==> config.mk <==
export PLATFORM = asap7
export DESIGN_NAME = fir_sched
export DESIGN_NICKNAME = d
export VERILOG_FILES = /design/src/rtl/fir_pkg.sv /design/src/rtl/fir_coef_bank.sv /design/src/rtl/fir_sched.sv
export SDC_FILE = /design/constraint.sdc
export NUM_CORES = 1
export LEC_CHECK = 0
export ABC_AREA = 1
export BUFFER_PORTS_ARGS = -buffer_cell BUFx2_ASAP7_75t_R
export CORE_ASPECT_RATIO = 0.9
export CORE_MARGIN = 0.75
export CORE_UTILIZATION = 30
export CORNER = WC
export CTS_CLUSTER_DIAMETER = 15
export DETAILED_ROUTE_END_ITERATION = 7
export PLACE_DENSITY_LB_ADDON = 0.12
export SLEW_MARGIN = 5
export SYNTH_ARGS = -nofsm -noshare
export SYNTH_HDL_FRONTEND = slang
export SYNTH_SLANG_ARGS = --single-unit
==> constraint.sdc <==
# times in ps, capacitances in fF
create_clock -name clk -period 450 [get_ports clk]
set_input_delay 0 -clock clk [delete_from_list [all_inputs] [get_ports clk]]
set_output_delay 0 -clock clk [all_outputs]
set_load 5 [all_outputs]
==> src/rtl/fir_pkg.sv <==
// fir_pkg: shared state encoding, request modes and FIR defaults for the FIR sequencer
package fir_pkg;
  typedef enum logic [2:0] {
    IDLE,
    COEF_COLLECT,
    COEF_SHIFT,
    COEF_SETTLE,
    SAMPLE_RUN,
    SAMPLE_CAPTURE
  } state_t;
  localparam logic MODE_SAMPLE = 1'b0;
  localparam logic MODE_COEF = 1'b1;
  localparam int FIR_LATENCY_DEF = 6;
endpackage

==> src/rtl/fir_coef_bank.sv <==
// fir_coef_bank: shadow coefficient registers with write/read pointers and a full flag
module fir_coef_bank #(
  parameter int NBR_OF_TAPS = 3,
  parameter int TAP_SIZE = 3,
  parameter int CW = $clog2(NBR_OF_TAPS + 1)
) (
  input  logic                clk,
  input  logic                reset,
  input  logic                clear,
  input  logic                wr_en,
  input  logic                wr_restart,
  input  logic [TAP_SIZE-1:0] wr_data,
  input  logic                rd_load,
  input  logic                rd_dec,
  output logic [CW-1:0]       wr_ptr,
  output logic [CW-1:0]       rd_ptr,
  output logic [TAP_SIZE-1:0] rd_next,
  output logic                full
);
  logic [TAP_SIZE-1:0] mem [NBR_OF_TAPS];
  logic [CW-1:0] wr_idx;
  assign wr_idx = wr_restart ? '0 : wr_ptr;
  assign full = wr_ptr == CW'(NBR_OF_TAPS);
  // rd_ptr names the coefficient on the bus now; rd_next is the one that follows it
  assign rd_next = (rd_ptr == '0) ? '0 : mem[rd_ptr - CW'(1)];
  always_ff @(posedge clk) begin
    if (reset || clear) begin
      mem <= '{default: '0};
      wr_ptr <= '0;
      rd_ptr <= '0;
    end else begin
      if (wr_en) begin
        mem[wr_idx] <= wr_data;
        wr_ptr <= wr_idx + 1'b1;
      end
      if (rd_load) rd_ptr <= CW'(NBR_OF_TAPS - 1);
      else if (rd_dec) rd_ptr <= rd_ptr - 1'b1;
    end
  end
endmodule

==> src/rtl/fir_sched.sv <==
// fir_sched: host request sequencer that loads FIR coefficients and runs samples through the FIR
module fir_sched
  import fir_pkg::*;
#(
  parameter int NBR_OF_TAPS = 3,
  parameter int TAP_SIZE = 3,
  parameter int X_N_SIZE = 8,
  parameter int Y_N_SIZE = 11,
  parameter int FIR_LATENCY = FIR_LATENCY_DEF,
  parameter int SETTLE_CYCLES = 2
) (
  input  logic                clk,
  input  logic                reset,
  input  logic [X_N_SIZE-1:0] req_data,
  input  logic                req_mode,
  input  logic                req_valid,
  output logic                req_ready,
  output logic [X_N_SIZE-1:0] fir_x_n,
  output logic                fir_tvalid,
  output logic                fir_set_coeffs,
  input  logic [Y_N_SIZE-1:0] fir_y_n,
  output logic [Y_N_SIZE-1:0] res_data,
  output logic                res_valid,
  output logic                err,
  output logic                busy
);
  localparam int CW = $clog2(NBR_OF_TAPS + 1);
  localparam int LW = $clog2(FIR_LATENCY + 1);
  localparam int SW = SETTLE_CYCLES > 0 ? $clog2(SETTLE_CYCLES + 1) : 1;

  state_t state, state_d;
  logic [LW-1:0] lat_cnt, lat_cnt_d;
  logic [SW-1:0] settle_cnt, settle_cnt_d;
  logic [X_N_SIZE-1:0] x_d;
  logic [Y_N_SIZE-1:0] res_d;
  logic tvalid_d, set_d, rv_d, err_d, xfer;
  logic wr_en, wr_restart, clear, rd_load, rd_dec, bank_full;
  logic [CW-1:0] coef_cnt, shift_idx;
  logic [TAP_SIZE-1:0] rd_next;

  function automatic logic [X_N_SIZE-1:0] sext(input logic [TAP_SIZE-1:0] v);
    return {{(X_N_SIZE - TAP_SIZE){v[TAP_SIZE-1]}}, v};
  endfunction

  assign xfer = req_valid && req_ready;

  fir_coef_bank #(.NBR_OF_TAPS(NBR_OF_TAPS), .TAP_SIZE(TAP_SIZE), .CW(CW)) u_bank (
    .clk(clk),
    .reset(reset),
    .clear(clear),
    .wr_en(wr_en),
    .wr_restart(wr_restart),
    .wr_data(req_data[TAP_SIZE-1:0]),
    .rd_load(rd_load),
    .rd_dec(rd_dec),
    .wr_ptr(coef_cnt),
    .rd_ptr(shift_idx),
    .rd_next(rd_next),
    .full(bank_full)
  );

  always_comb begin
    state_d = state;
    lat_cnt_d = lat_cnt;
    settle_cnt_d = settle_cnt;
    x_d = fir_x_n;
    res_d = res_data;
    tvalid_d = 1'b0;
    set_d = 1'b0;
    rv_d = 1'b0;
    err_d = err;
    wr_en = 1'b0;
    wr_restart = 1'b0;
    clear = 1'b0;
    rd_load = 1'b0;
    rd_dec = 1'b0;
    case (state)
      IDLE, COEF_COLLECT: if (xfer) begin
        if (req_mode == MODE_COEF) begin
          wr_en = 1'b1;
          wr_restart = state == IDLE;
          // the final byte is forwarded straight to the bus while it is being written
          if (state == IDLE ? NBR_OF_TAPS == 1 : coef_cnt == CW'(NBR_OF_TAPS - 1)) begin
            state_d = COEF_SHIFT;
            set_d = 1'b1;
            x_d = sext(req_data[TAP_SIZE-1:0]);
            rd_load = 1'b1;
          end else state_d = COEF_COLLECT;
        end else if (state == IDLE) begin
          state_d = SAMPLE_RUN;
          x_d = req_data;
          tvalid_d = 1'b1;
          lat_cnt_d = '0;
        end else begin
          state_d = IDLE;
          err_d = 1'b1;
          clear = 1'b1;
        end
      end
      COEF_SHIFT: if (shift_idx == '0) begin
        state_d = (SETTLE_CYCLES == 0) ? IDLE : COEF_SETTLE;
        settle_cnt_d = '0;
        x_d = '0;
      end else begin
        set_d = 1'b1;
        x_d = sext(rd_next);
        rd_dec = 1'b1;
      end
      COEF_SETTLE: if (settle_cnt == SW'(SETTLE_CYCLES - 1)) state_d = IDLE;
        else settle_cnt_d = settle_cnt + 1'b1;
      SAMPLE_RUN: begin
        lat_cnt_d = lat_cnt + 1'b1;
        if (lat_cnt == LW'(FIR_LATENCY - 1)) begin
          state_d = SAMPLE_CAPTURE;
          res_d = fir_y_n;
          rv_d = 1'b1;
        end else tvalid_d = 1'b1;
      end
      SAMPLE_CAPTURE: state_d = IDLE;
      default: state_d = IDLE;
    endcase
  end

  always_ff @(posedge clk) begin
    if (reset) begin
      state <= IDLE;
      lat_cnt <= '0;
      settle_cnt <= '0;
      req_ready <= 1'b1;
      fir_x_n <= '0;
      fir_tvalid <= 1'b0;
      fir_set_coeffs <= 1'b0;
      res_data <= '0;
      res_valid <= 1'b0;
      err <= 1'b0;
      busy <= 1'b0;
    end else begin
      state <= state_d;
      lat_cnt <= lat_cnt_d;
      settle_cnt <= settle_cnt_d;
      req_ready <= state_d == IDLE || state_d == COEF_COLLECT;
      fir_x_n <= x_d;
      fir_tvalid <= tvalid_d;
      fir_set_coeffs <= set_d;
      res_data <= res_d;
      res_valid <= rv_d;
      err <= err_d;
      busy <= state_d != IDLE;
    end
  end

  a_excl: assert property (@(posedge clk) !(fir_tvalid && fir_set_coeffs));
  a_full: assert property (@(posedge clk) disable iff (reset) state == COEF_SHIFT |-> bank_full);
endmodule

==> asap7_excerpts/config.mk <==
# From asap7/config.mk (excerpt)
# A value set with ?= is a default, which the design's own settings replace.
export DONT_USE_CELLS          = *x1p*_ASAP7* *xp*_ASAP7*
export DONT_USE_CELLS          += SDF* ICG*
export PLACE_DENSITY ?= 0.60
export MIN_ROUTING_LAYER       ?= M2
export MIN_CLK_ROUTING_LAYER   ?= M4
export MAX_ROUTING_LAYER       ?= M7
==> asap7_excerpts/tech.lef <==
# From asap7/lef/asap7_tech_1x_201209.lef (excerpt)
LAYER M2
  TYPE ROUTING ;
  DIRECTION HORIZONTAL ;
  WIDTH 0.018 ;
  PITCH 0.045 0.036 ;
END M2
LAYER M3
  TYPE ROUTING ;
  DIRECTION VERTICAL ;
  PITCH 0.036 ;
  WIDTH 0.018 ;
END M3
LAYER M4
  TYPE ROUTING ;
  DIRECTION HORIZONTAL ;
  PITCH 0.048 ;
  WIDTH 0.024 ;
END M4
LAYER M5
  TYPE ROUTING ;
  DIRECTION VERTICAL ;
  PITCH 0.048 ;
  WIDTH 0.024 ;
END M5
LAYER M6
  TYPE ROUTING ;
  DIRECTION HORIZONTAL ;
  PITCH 0.064 ;
  WIDTH 0.032 ;
END M6
LAYER M7
  TYPE ROUTING ;
  DIRECTION VERTICAL ;
  PITCH 0.064 ;
  WIDTH 0.032 ;
  TYPE ROUTING ;
  DIRECTION VERTICAL ;
END M7
# From asap7/lef/asap7sc7p5t_28_R_1x_220121a.lef (excerpt)
SITE asap7sc7p5t
  CLASS CORE ;
  SIZE 0.054 BY 0.270 ;
END asap7sc7p5t
==> asap7_excerpts/setRC.tcl <==
# From asap7/setRC.tcl (excerpt)
# kohm/um and fF/um, for estimates until the routed wires are extracted.
set_layer_rc -layer M2 -resistance 4.62311E-02 -capacitance 1.84542E-01
set_layer_rc -layer M3 -resistance 3.63251E-02 -capacitance 1.53955E-01
set_layer_rc -layer M4 -resistance 2.03083E-02 -capacitance 1.89434E-01
set_layer_rc -layer M5 -resistance 1.93005E-02 -capacitance 1.71593E-01
set_layer_rc -layer M6 -resistance 1.18619E-02 -capacitance 1.76146E-01
set_layer_rc -layer M7 -resistance 1.25311E-02 -capacitance 1.47030E-01
set_wire_rc -signal -resistance 3.23151E-02 -capacitance 1.73323E-01
set_wire_rc -clock -resistance 5.13971E-02 -capacitance 1.44549E-01
==> asap7_excerpts/cells.lib <==
/* Excerpt of the cell library that the flow read, with its values unchanged. It holds, for a
   selection of cell families, the type with the most total area after synthesis of run 1. Some
   cells of the worst setup path after layout of run 1 are included. Some of that path's arcs have
   their delay table, in full. The other tables are samples, cut to their first index points. Units
   and nominal conditions, the same in each file, are given once. Other cells, attributes and tables
   are omitted. */
/* asap7/lib/NLDM/asap7sc7p5t_AO_RVT_SS_nldm_211120.lib.gz */
library (asap7sc7p5t_AO_RVT_SS_nldm_211120) {
  delay_model : table_lookup;
  capacitive_load_unit (1,ff);
  leakage_power_unit : "1pW";
  time_unit : "1ps";
  voltage_unit : "1V";
  input_threshold_pct_fall : 50;
  input_threshold_pct_rise : 50;
  nom_temperature : 100;
  nom_voltage : 0.63;
  output_threshold_pct_fall : 50;
  output_threshold_pct_rise : 50;
  slew_lower_threshold_pct_fall : 10;
  slew_lower_threshold_pct_rise : 10;
  slew_upper_threshold_pct_fall : 90;
  slew_upper_threshold_pct_rise : 90;
  operating_conditions (PVT_0P63V_100C) {
    process : 1;
    temperature : 100;
    voltage : 0.63;
  }
  cell (AOI21x1_ASAP7_75t_R) {
    area : 0.11664;
    leakage_power () {
      value : 1808.77;
    }
    pin (Y) {
      direction : output;
      function : "(!A1 * !B) + (!A2 * !B)";
    }
    pin (A1) {
      direction : input;
      capacitance : 1.02945;
      rise_capacitance : 1.02081;
      fall_capacitance : 1.02945;
    }
    pin (A2) {
      direction : input;
      capacitance : 0.885352;
      rise_capacitance : 0.885352;
      fall_capacitance : 0.883103;
    }
    pin (B) {
      direction : input;
      capacitance : 1.06635;
      rise_capacitance : 1.06635;
      fall_capacitance : 1.06424;
    }
  }
}
/* asap7/lib/NLDM/asap7sc7p5t_INVBUF_RVT_SS_nldm_220122.lib.gz */
library (asap7sc7p5t_INVBUF_RVT_SS_nldm_211120) {
  lu_table_template (delay_template_7x7_x1) {
    variable_1 : input_net_transition;
    variable_2 : total_output_net_capacitance;
  }
  cell (BUFx2_ASAP7_75t_R) {
    area : 0.0729;
    pin (Y) {
      direction : output;
      function : "A";
      timing () {
        related_pin : "A";
        timing_sense : positive_unate;
        timing_type : combinational;
        cell_fall (delay_template_7x7_x1) {
          index_1 ("5, 10, 20, 40, 80, 160, 320");
          index_2 ("1.44, 2.88, 5.76, 11.52, 23.04, 46.08, 92.16");
          values ( \
            "27.6902, 32.3373, 40.2369, 54.6986, 82.7959, 138.678, 250.223", \
            "29.3422, 33.9744, 41.8852, 56.3616, 84.4575, 140.361, 251.908", \
            "32.9584, 37.607, 45.5072, 60.0092, 88.1342, 144.035, 255.588", \
            "39.9892, 44.6455, 52.5143, 66.8659, 94.9252, 150.788, 262.339", \
            "51.0861, 56.051, 64.2226, 78.8034, 106.827, 162.144, 273.686", \
            "65.5947, 71.0918, 79.6918, 94.6481, 122.853, 178.479, 288.892", \
            "84.2326, 90.3932, 99.7744, 115.247, 143.56, 199.475, 310.949" \
          );
        }
      }
    }
    pin (A) {
      direction : input;
      capacitance : 0.5065;
      rise_capacitance : 0.5065;
      fall_capacitance : 0.506375;
    }
  }
}
/* asap7/lib/NLDM/asap7sc7p5t_OA_RVT_SS_nldm_211120.lib.gz */
library (asap7sc7p5t_OA_RVT_SS_nldm_211120) {
  lu_table_template (delay_template_7x7_x1) {
    variable_1 : input_net_transition;
    variable_2 : total_output_net_capacitance;
  }
  power_lut_template (power_template_7x7_x1) {
    variable_1 : input_transition_time;
    variable_2 : total_output_net_capacitance;
  }
  cell (OAI21x1_ASAP7_75t_R) {
    area : 0.11664;
    leakage_power () {
      value : 1909.21;
    }
    pin (Y) {
      direction : output;
      function : "(!A1 * !A2) + (!B)";
      timing () {
        related_pin : "A2";
        timing_sense : negative_unate;
        timing_type : combinational;
        cell_fall (delay_template_7x7_x1) {
          index_1 ("5, 10, 20, 40, 80, 160, 320");
          index_2 ("0.72, 1.44, 2.88, 5.76, 11.52, 23.04, 46.08");
          values ( \
            "10.9472, 14.1369, 20.4552, 33.0275, 58.1278, 108.28, 208.552", \
            "12.3579, 15.5577, 21.8697, 34.47, 59.5622, 109.704, 209.95", \
            "14.9205, 18.25, 24.5321, 37.1609, 62.2959, 112.46, 212.663", \
            "18.8855, 22.7291, 29.7873, 42.5537, 67.5374, 117.713, 217.985", \
            "24.6344, 29.6402, 38.1555, 52.697, 78.3975, 128.618, 228.891", \
            "32.2809, 39.1273, 50.472, 68.7485, 98.4103, 150.549, 250.888", \
            "42.4295, 51.7722, 67.3985, 91.4847, 128.525, 189.659, 293.727" \
          );
        }
      }
      internal_power () {
        related_pin : "B";
        when : "(!A1 * A2)";
        rise_power (power_template_7x7_x1) {
          index_1 ("5, 10, 20");
          index_2 ("0.72, 1.44");
          values ( \
            "0.260313, 0.26357", \
            "0.255686, 0.258936", \
            "0.249446, 0.253824" \
          );
        }
      }
    }
    pin (A1) {
      direction : input;
      capacitance : 1.02824;
      rise_capacitance : 1.02824;
      fall_capacitance : 1.01848;
    }
    pin (A2) {
      direction : input;
      capacitance : 0.874367;
      rise_capacitance : 0.874367;
      fall_capacitance : 0.872499;
    }
    pin (B) {
      direction : input;
      capacitance : 1.16756;
      rise_capacitance : 1.16664;
      fall_capacitance : 1.16756;
    }
  }
}
/* asap7/lib/NLDM/asap7sc7p5t_SEQ_RVT_SS_nldm_220123.lib */
library (asap7sc7p5t_SEQ_RVT_SS_nldm_220123) {
  power_lut_template (passive_power_template_7x1) {
    variable_1 : input_transition_time;
  }
  cell (DFFHQNx1_ASAP7_75t_R) {
    area : 0.2916;
    leakage_power () {
      value : 3148.24;
    }
    pin (QN) {
      direction : output;
      function : "IQN";
    }
    pin (CLK) {
      direction : input;
      capacitance : 0.446638;
      rise_capacitance : 0.446567;
      fall_capacitance : 0.446638;
      internal_power () {
        when : "(!D * !QN)";
        fall_power (passive_power_template_7x1) {
          index_1 ("5, 10, 20");
          values ( \
            "0.451302, 0.449199, 0.445102" \
          );
        }
      }
    }
    pin (D) {
      direction : input;
      capacitance : 0.524726;
      rise_capacitance : 0.524726;
      fall_capacitance : 0.518657;
    }
    ff (IQN,IQNN) {
      clocked_on : "CLK";
      next_state : "!D";
    }
  }
}
/* asap7/lib/NLDM/asap7sc7p5t_SIMPLE_RVT_SS_nldm_211120.lib.gz */
library (asap7sc7p5t_SIMPLE_RVT_SS_nldm_211120) {
  lu_table_template (delay_template_7x7_x1) {
    variable_1 : input_net_transition;
    variable_2 : total_output_net_capacitance;
  }
  cell (NAND2x1_ASAP7_75t_R) {
    area : 0.08748;
    pin (Y) {
      direction : output;
      function : "(!A) + (!B)";
      timing () {
        related_pin : "B";
        timing_sense : negative_unate;
        timing_type : combinational;
        cell_rise (delay_template_7x7_x1) {
          index_1 ("5, 10, 20, 40, 80, 160, 320");
          index_2 ("0.72, 1.44, 2.88, 5.76, 11.52, 23.04, 46.08");
          values ( \
            "12.3744, 17.2705, 26.6898, 45.2205, 82.0822, 155.694, 302.851", \
            "13.9611, 18.9133, 28.3629, 46.9443, 83.8282, 157.491, 304.64", \
            "17.548, 22.3197, 31.8669, 50.5575, 87.4359, 161.049, 308.168", \
            "23.1055, 29.3877, 39.2225, 57.8283, 94.6082, 168.332, 315.63", \
            "30.7731, 39.3122, 52.6255, 72.7843, 109.539, 182.741, 330.503", \
            "41.2719, 53.0757, 71.5333, 99.1841, 140.36, 213.306, 360.3", \
            "56.4957, 71.9807, 96.7436, 134.789, 192.036, 275.345, 422.132" \
          );
        }
      }
    }
    pin (A) {
      direction : input;
      capacitance : 0.924899;
      rise_capacitance : 0.924899;
      fall_capacitance : 0.89242;
    }
    pin (B) {
      direction : input;
      capacitance : 0.924444;
      rise_capacitance : 0.924352;
      fall_capacitance : 0.924444;
    }
  }
  cell (NOR2x1_ASAP7_75t_R) {
    area : 0.08748;
    leakage_power () {
      value : 1352.53;
    }
    pin (Y) {
      direction : output;
      function : "(!A * !B)";
    }
    pin (A) {
      direction : input;
      capacitance : 0.940205;
      rise_capacitance : 0.913092;
      fall_capacitance : 0.940205;
    }
    pin (B) {
      direction : input;
      capacitance : 0.955654;
      rise_capacitance : 0.955654;
      fall_capacitance : 0.953931;
    }
  }
}
== Use of the excerpt's cells after synthesis of run 1 ==
{| class="wikitable"
|+ Instances and area
! library cell !! count !! area (um^2)
|-
| DFFHQNx1 || 46 || 13.414
|-
| OAI21x1 || 40 || 4.666
|-
| AOI21x1 || 33 || 3.849
|-
| NOR2x1 || 34 || 2.974
|-
| NAND2x1 || 28 || 2.449
|-
| BUFx2 || 5 || 0.364
|-
| types not in the excerpt (19) || 122 || 10.279
|-
| total || 308 || 37.995
|}

== Cell delays on the worst setup path of the routed design of run 1 ==
Extracted parasitics: loads include the wires, and delays are computed at the effective capacitance, not at the whole load.

* Path kind: register to register
* Launch clock arrival: 83.8 ps

{| class="wikitable"
|+ Arcs
! library cell !! timing arc !! transitions !! wire delay to the input (ps) !! input transition (ps) !! load capacitance (fF) !! cell delay (ps) !! arrival at the output (ps)
|-
| DFFHQNx2 || CLK->QN || rise->fall || 0.0 || 40.4 || 7.59 || 130.4 || 214.2
|-
| NAND2x1 || B->Y || fall->rise || 0.6 || 76.0 || 2.21 || 45.2 || 259.9
|-
| NOR2x1 || B->Y || rise->fall || 0.1 || 52.8 || 2.94 || 38.2 || 298.2
|-
| NAND2x2 || A->Y || fall->rise || 0.2 || 63.1 || 2.30 || 36.2 || 334.6
|-
| BUFx6f || A->Y || rise->rise || 0.2 || 38.6 || 22.18 || 50.7 || 385.5
|-
| OAI21x1 || A2->Y || rise->fall || 7.9 || 68.3 || 0.60 || 22.1 || 415.5
|-
| BUFx2 || A->Y || fall->fall || 0.0 || 32.7 || 1.15 || 36.4 || 452.0
|-
| AOI21x1 || B->Y || fall->rise || 0.1 || 13.7 || 0.56 || 16.5 || 468.6
|-
| BUFx2 || A->Y || rise->rise || 0.0 || 27.1 || 0.68 || 29.5 || 498.2
|}

* Data arrival time: 498.2 ps
* Required time: 516.1 ps
* Path slack: 17.9 ps

==> qor.yml, run 1 <==
rr_endpoint: "res_data[7]$_SDFFE_PP0P_"
dpl.hpwl_um: 525.3
drcViolationCount: 0
dr.pass1.iters: 2
synthCells: 308
ff2ff_setup_slack_ps: 18
start_util: 0.3051
multi_input_area_um2: 20.75
io_pins: 48
worstReg2RegStart: "state[1]$_SDFF_PP0_"
m2_usage: 0.1281
status: "finished, final reports clean"
worstHoldPathCells: 7
grt.m4_usage: 0.02181
crit_fanout: 23
htreeDepth: 2
cp_data_required_time_ps: 516
die_w_um: 13.36
clockPowerShare: 0.276
start_kind: "flop"
die_h_um: 12.18
slew_headroom: 0.5845
setup_violations: 0
fin_tns_setup_ps: 0
pwr_density_cell_mw_per_mm2: 4355
drtAntennaViolNets: 0
viasPerCell: 5.353
p_leak_uw: 0.5845
switching_share: 0.3002
final_cell_mix: "98 x BUFx2, 53 x INVx1, 44 x DFFHQNx1, 40 x OAI21x1, 34 x NOR2x1"
synth_fp_nets: 331
fin_ws_ps: 17.91
regArea_um2: 13.44
m3_usage: 0.1026
post-route-min-period_ps: 432.1
area_growth_pct: 24.87
yosysWarnings: 1
drv_cap: 0
grt_pass1_wl_mm: 1.146
ctsLongestPathBuffers: 2
finalHoldViolations: 0
p_switching_uw: 62.02
clkLatencyLatePin_ps: 84
drive_gt1_frac: 0.3738
final_common_cell: "BUFx2"
grt-ovfl-total: 0
intPower_uw: 144.0
hp-class: "input port to flop"
slew_viol_final: 0
fp.coreArea_um2: 124.5
rows: 39
gp_congestion: 0.5152
cts_tree: "done"
num_vias: 2580
cts_buffers: 5
avgRoutedWirePerCell_um: 1.392
io_buffers: 47
fmax_mhz: 2314
cpPeakStageDelay_ps: 130
post_synth.cell_area_avg_um2: 0.1234
hp-start: "req_data[5]"
fin_crit_sh: 0.9602
ys_seq_area_frac: 0.3530
nFillCells: 664
holdPathEnd: "fir_x_n[5]$_SDFFE_PP0P_"
cp_slowest_cell: "DFFHQNx2"
peakVddDrop_v: 0.001099
netlist_area_um2: 38.00
busiest_layer: "M2"
wirelength_um: 671
crit_chain: "NAND2x1, NOR2x1, NAND2x2, BUFx6f, OAI21x1, BUFx2, AOI21x1, BUFx2"
path_class: "flop to flop"
layout.nets: 426
antenna_cells: 0
rr_worst_depth: 8
grt_usage: 0.05431
worstSetupEndpointType: "flop"
synth_cell_type_count: 25
crit_path_frequent_cell: "BUFx2"
clk_pin_slew_worst_paths_ps: 40
rsz0062_at_grt: "false"
finClkSkew_ps: 6.158
dpl_worst_slack_ps: 37.05
grt_max_degree: 24
design.die.area_um2: 162.7
grt_pass1_vias: 2557
cts_sinks: 46
power_frac_seq: 0.496
clock-root-buffer: "BUFx4"
crit_arrival_ps: 498
worstMarginPinSlew_ps: 132.9
first_iter_violations: 25
ys_seq_elements: 46
combinationalPowerShare: 0.228
-- cell families (layout without fill, tap and decap cells) --
| family | Yosys count | after routing | share of synthesized area |
|---|---|---|---|
| buf+inv | 71 | 167 | 0.1009 |
| simple gates | 98 | 98 | 0.2663 |
| flops | 46 | 46 | 0.3530 |
| compound gates | 92 | 92 | 0.2755 |
| xor+xnor | 1 | 1 | 0.004221 |
-- stage by stage --
stage | area [µm²] | cells | total power, µW | utilization | hold WS, ps
floorplan | 38.00 | 308 | 140.9 | - | 9.890
global placement | 43.32 | 430 | 149.4 | 0.3479 | 40.06
detailed placement | 43.32 | 430 | 149.3 | 0.3479 | 40.98
CTS | 47.27 | 480 | 209.1 | 0.3796 | 1.508
global route | 47.44 | 482 | 214.5 | 0.3810 | 0.4535
finish | 47.44 | 482 | 206.6 | 0.3810 | 2.748
-- power by group through the flow --
| stage | combinational (µW) | clock, µW | sequential [µW] |
|---|---|---|---|
| finish | 47.1 | 57.0 | 103 |
| global route | 50.0 | 61.9 | 103 |
| CTS | 47.1 | 59.3 | 103 |
| detailed placement | 42.4 | 0 | 107 |
| global placement | 42.4 | 0 | 107 |
| floorplan | 35.0 | 0 | 106 |
-- registers in the layout, indices dropped and copies added, names as in the netlist --
signal          cells
u_bank.wr_ptr       2
res_data           11
u_bank.mem          9
fir_x_n             8
err                 1
busy                1
fir_set_coeffs      1
lat_cnt             3
u_bank.rd_ptr       2
state               3
req_ready           1
res_valid           1
settle_cnt          2
fir_tvalid          1
-- cells in the mapped netlist --
master	instances	area, µm²
INVx1	54	2.362
DFFHQNx1	46	13.41
OAI21x1	40	4.666
NOR2x1	34	2.974
AOI21x1	33	3.849
NAND2x1	28	2.449
NOR2x2	9	1.312
AO21x1	8	0.6998
NAND2x2	8	1.166
OA21x2	8	0.8165
AND2x2	6	0.5249
BUFx2	5	0.3645
NAND3x1	4	0.6415
AOI22x1	3	0.4374
BUFx3	3	0.2624
BUFx6f	3	0.4374
INVx2	3	0.1750
AND2x4	2	0.2916
AND3x1	2	0.1750
INVx3	2	0.1458
NOR3x1	2	0.3208
OR3x1	2	0.1750
INVx4	1	0.08748
OR2x2	1	0.08748
XOR2x2	1	0.1604
-- worst max path at each step --
stage	from	endpoint	slack (ps)	cells after the start
global placement	state[0]$_SDFF_PP0_	fir_x_n[6]$_SDFFE_PP0P_	34	6
CTS	state[0]$_SDFF_PP0_	res_data[7]$_SDFFE_PP0P_	6	8
finish	state[1]$_SDFF_PP0_	res_data[7]$_SDFFE_PP0P_	18	8
floorplan	state[1]$_SDFF_PP0_	fir_x_n[2]$_SDFFE_PP0P_	74	7
global route	state[1]$_SDFF_PP0_	res_data[7]$_SDFFE_PP0P_	0.7	8
detailed placement	state[1]$_SDFF_PP0_	fir_x_n[7]$_SDFFE_PP0P_	37	7
-- cell type report --
type / count / area share
Clock inverter: 1 / 0.002151
Sequential cell: 46 / 0.2833
Tap cell: 78 / 0.04794
Clock buffer: 7 / 0.01659
Multi-Input combinational cell: 191 / 0.4373
Timing Repair Buffer: 99 / 0.1540
Inverter: 60 / 0.05870
-- layer usage --
layer / share of wire / wire length (µm)
M4: 0.064 / 43
M5: 0.024 / 16
M6: 0 / 0
M7: 0 / 0
M3: 0.44 / 298
M2: 0.46 / 312
-- critical path: cells and delay by family (launching register included) --
| kind | cells | cell delay [ps] |
|---|---|---|
| compound gates | 2 | 39 |
| buf+inv | 3 | 117 |
| flops | 1 | 130 |
| simple gates | 3 | 120 |
-- timing repair --
item                       in CTS  in global routing
setup buffers                   0                  2
setup endpoints to repair       0                  1
hold endpoints to repair       34                  0
hold buffers                   42                  0
gates resized for setup         0                  2
Note: power is estimated with default switching activity, not from simulation.
==> inputs of run 2 (changes only) <==
Settings changed: BUFFER_PORTS_ARGS -buffer_cell BUFx2_ASAP7_75t_R to -buffer_cell BUFx4_ASAP7_75t_R.
==> run 2 against run 1 <==
Final cell count is 2.3% lower. Sequential share of layout area down 0.35 points. Clock power rose by 8.9%. Register-to-register slack gained 3 ps. Critical path depth did not move. Non-clock buffer count is 11 lower. Worst setup slack better by 3.2 ps.
==> qor.yml, run 2 (synthesis results as in run 1) <==
drcViolationCount: 0  # unchanged
crit_chain: "INVx4, NAND2x2, NOR2x2, NOR2x2, AOI21x1, NAND2x1, AOI21x1, BUFx2"
fmax_mhz: 2332  # +0.74%
finClkSkew_ps: 5.865  # -0.2931 ps
rows: 39  # unchanged
intPower_uw: 151.0  # +4.8%
setup_violations: 0  # unchanged
drtAntennaViolNets: 0  # unchanged
grt_pass1_wl_mm: 1.130  # -1.4%
busiest_layer: "M2"
combinationalPowerShare: 0.226  # -0.002
cts_tree: "done"
cts_sinks: 46  # unchanged
design.die.area_um2: 162.7  # unchanged
htreeDepth: 2  # unchanged
grt_max_degree: 21  # -13%
first_iter_violations: 28  # +12%
post-route-min-period_ps: 428.9  # -3.179 ps
p_switching_uw: 61.42  # -0.97%
p_leak_uw: 0.6318  # +8.1%
largest_register_ffs: 11  # unchanged
start_util: 0.3051  # unchanged
peakVddDrop_v: 0.001191  # +8.3%
gp_congestion: 0.5407  # +4.9%
m2_usage: 0.1304  # +0.002311
clockPowerShare: 0.291  # +0.015
clock-root-buffer: "BUFx4"
finalHoldViolations: 0  # unchanged
grt_pass1_vias: 2485  # -2.8%
crit_arrival_ps: 495  # -3 ps
grt-ovfl-total: 0  # unchanged
cts_buffers: 5  # unchanged
rsz0062_at_grt: "false"
worstSetupEndpointType: "flop"
area_growth_pct: 26.44
layout.nets: 415  # -2.6%
rr_worst_depth: 8  # unchanged
antenna_cells: 0  # unchanged
grt.m4_usage: 0.02034  # -0.001470
cp_data_required_time_ps: 516  # about the same
wirelength_um: 666  # -0.75%
dr.pass1.iters: 2  # unchanged
drv_cap: 0  # unchanged
crit_fanout: 8  # -65%
dpl.hpwl_um: 530.2  # +0.93%
start_kind: "flop"
cp_slowest_cell: "DFFHQNx2"
clk_pin_slew_worst_paths_ps: 41  # about the same
viasPerCell: 5.454  # +1.9%
switching_share: 0.2883  # -0.01182
path_class: "flop to flop"
fp.coreArea_um2: 124.5  # unchanged
slew_viol_final: 0  # unchanged
grt_usage: 0.05336  # -0.0009474
totalPowerFinal_uw: 213.0  # +3.1%
status: "finished, final reports clean"
reg_top3: "res_data (11), u_bank.mem (9), fir_x_n (8)"
worstMarginPinSlew_ps: 145.4  # +12.42 ps
drive_gt1_frac: 0.3562  # -0.01753
die_h_um: 12.18  # unchanged
worstHoldPathCells: 5  # -2
m3_usage: 0.09893  # -0.003629
cpPeakStageDelay_ps: 130  # about the same
post-cts-setup-buffer-count: 0  # unchanged
fin_crit_sh: 0.9531  # -0.007065
final_cell_mix: "53 x INVx1, 52 x BUFx4, 44 x DFFHQNx1, 40 x OAI21x1, 40 x BUFx2"
num_vias: 2569  # -0.43%
die_w_um: 13.36  # unchanged
io_pins: 48  # unchanged
avgRoutedWirePerCell_um: 1.414  # +1.6%
final_common_cell: "INVx1"
slew_headroom: 0.5457  # -0.03883
fin_tns_setup_ps: 0  # unchanged
power_frac_seq: 0.483  # -0.013
hp-class: "input port to flop"
pwr_density_cell_mw_per_mm2: 4434  # +1.8%
io_buffers: 47  # unchanged
clkLatencyLatePin_ps: 84  # about the same
ctsLongestPathBuffers: 2  # unchanged
regMostFlops: "res_data"
==> run 2: cell count changes in the layout (fill, tap and decap cells not counted), sizes merged <==
cell / delta
BUF: -11
==> run 2: area by class of cell <==
class	count	area (µm²)
fillers	657	76.49
clock inverters	1	0.07290
repair buffers	88	7.800
flip-flops and latches	46	13.44
inverters	60	2.785
well taps	78	2.274
clock buffers	7	0.9185
multi-input cells	191	20.75
==> run 2: final timing paths <==
check	from	endpoint	slack [ps]
setup / recovery	state[1]$_SDFF_PP0_	fir_x_n[1]$_SDFFE_PP0P_	21
hold / removal	reset	res_data[4]$_SDFFE_PP0P_	10
setup reg to reg	state[1]$_SDFF_PP0_	fir_x_n[1]$_SDFFE_PP0P_	21
hold reg to reg	res_data[0]$_SDFFE_PP0P_	res_data[0]$_SDFFE_PP0P_	78
==> run 2: per-layer routing <==
layer  wire length (µm)  share of wire
M7                    0              0
M6                    0              0
M5                   13          0.020
M3                  297           0.45
M4                   46          0.069
M2                  308           0.46
==> run 2: repair_timing <==
item	in CTS	in global routing
endpoints found under the setup margin	0	2
hold buffers	33	0
hold endpoints to repair	31	0
gates resized for setup	0	2
==> run 2: worst max-delay path, delay by kind of cell (launching register included) <==
family,cells,cell delay (ps)
buffers and inverters,2,58
AOI/OAI and AO/OA,2,95
DFF,1,130
and+or+nand+nor,4,125
==> run 2: power by group through the flow <==
stage	Combinational [µW]	Clock, µW	Sequential [µW]
2_1_floorplan	35.0	0	106
3_3_place_gp	44.9	0	107
3_5_place_dp	44.8	0	107
4_1_cts	48.8	64.2	103
5_1_grt	50.9	66.8	103
6_report	48.0	62.1	103
==> run 2: through the flow <==
step	setup slack [ps]	hold slack [ps]	utilization	area (µm²)	instances
detailed placement	30.99	51.76	0.3583	44.61	430
floorplan	74.33	9.890	-	38.00	308
global route	0.9616	5.230	0.3858	48.04	471
CTS	9.706	6.881	0.3856	48.01	471
global placement	32.28	51.62	0.3583	44.61	430
finish	21.09	9.519	0.3858	48.04	471
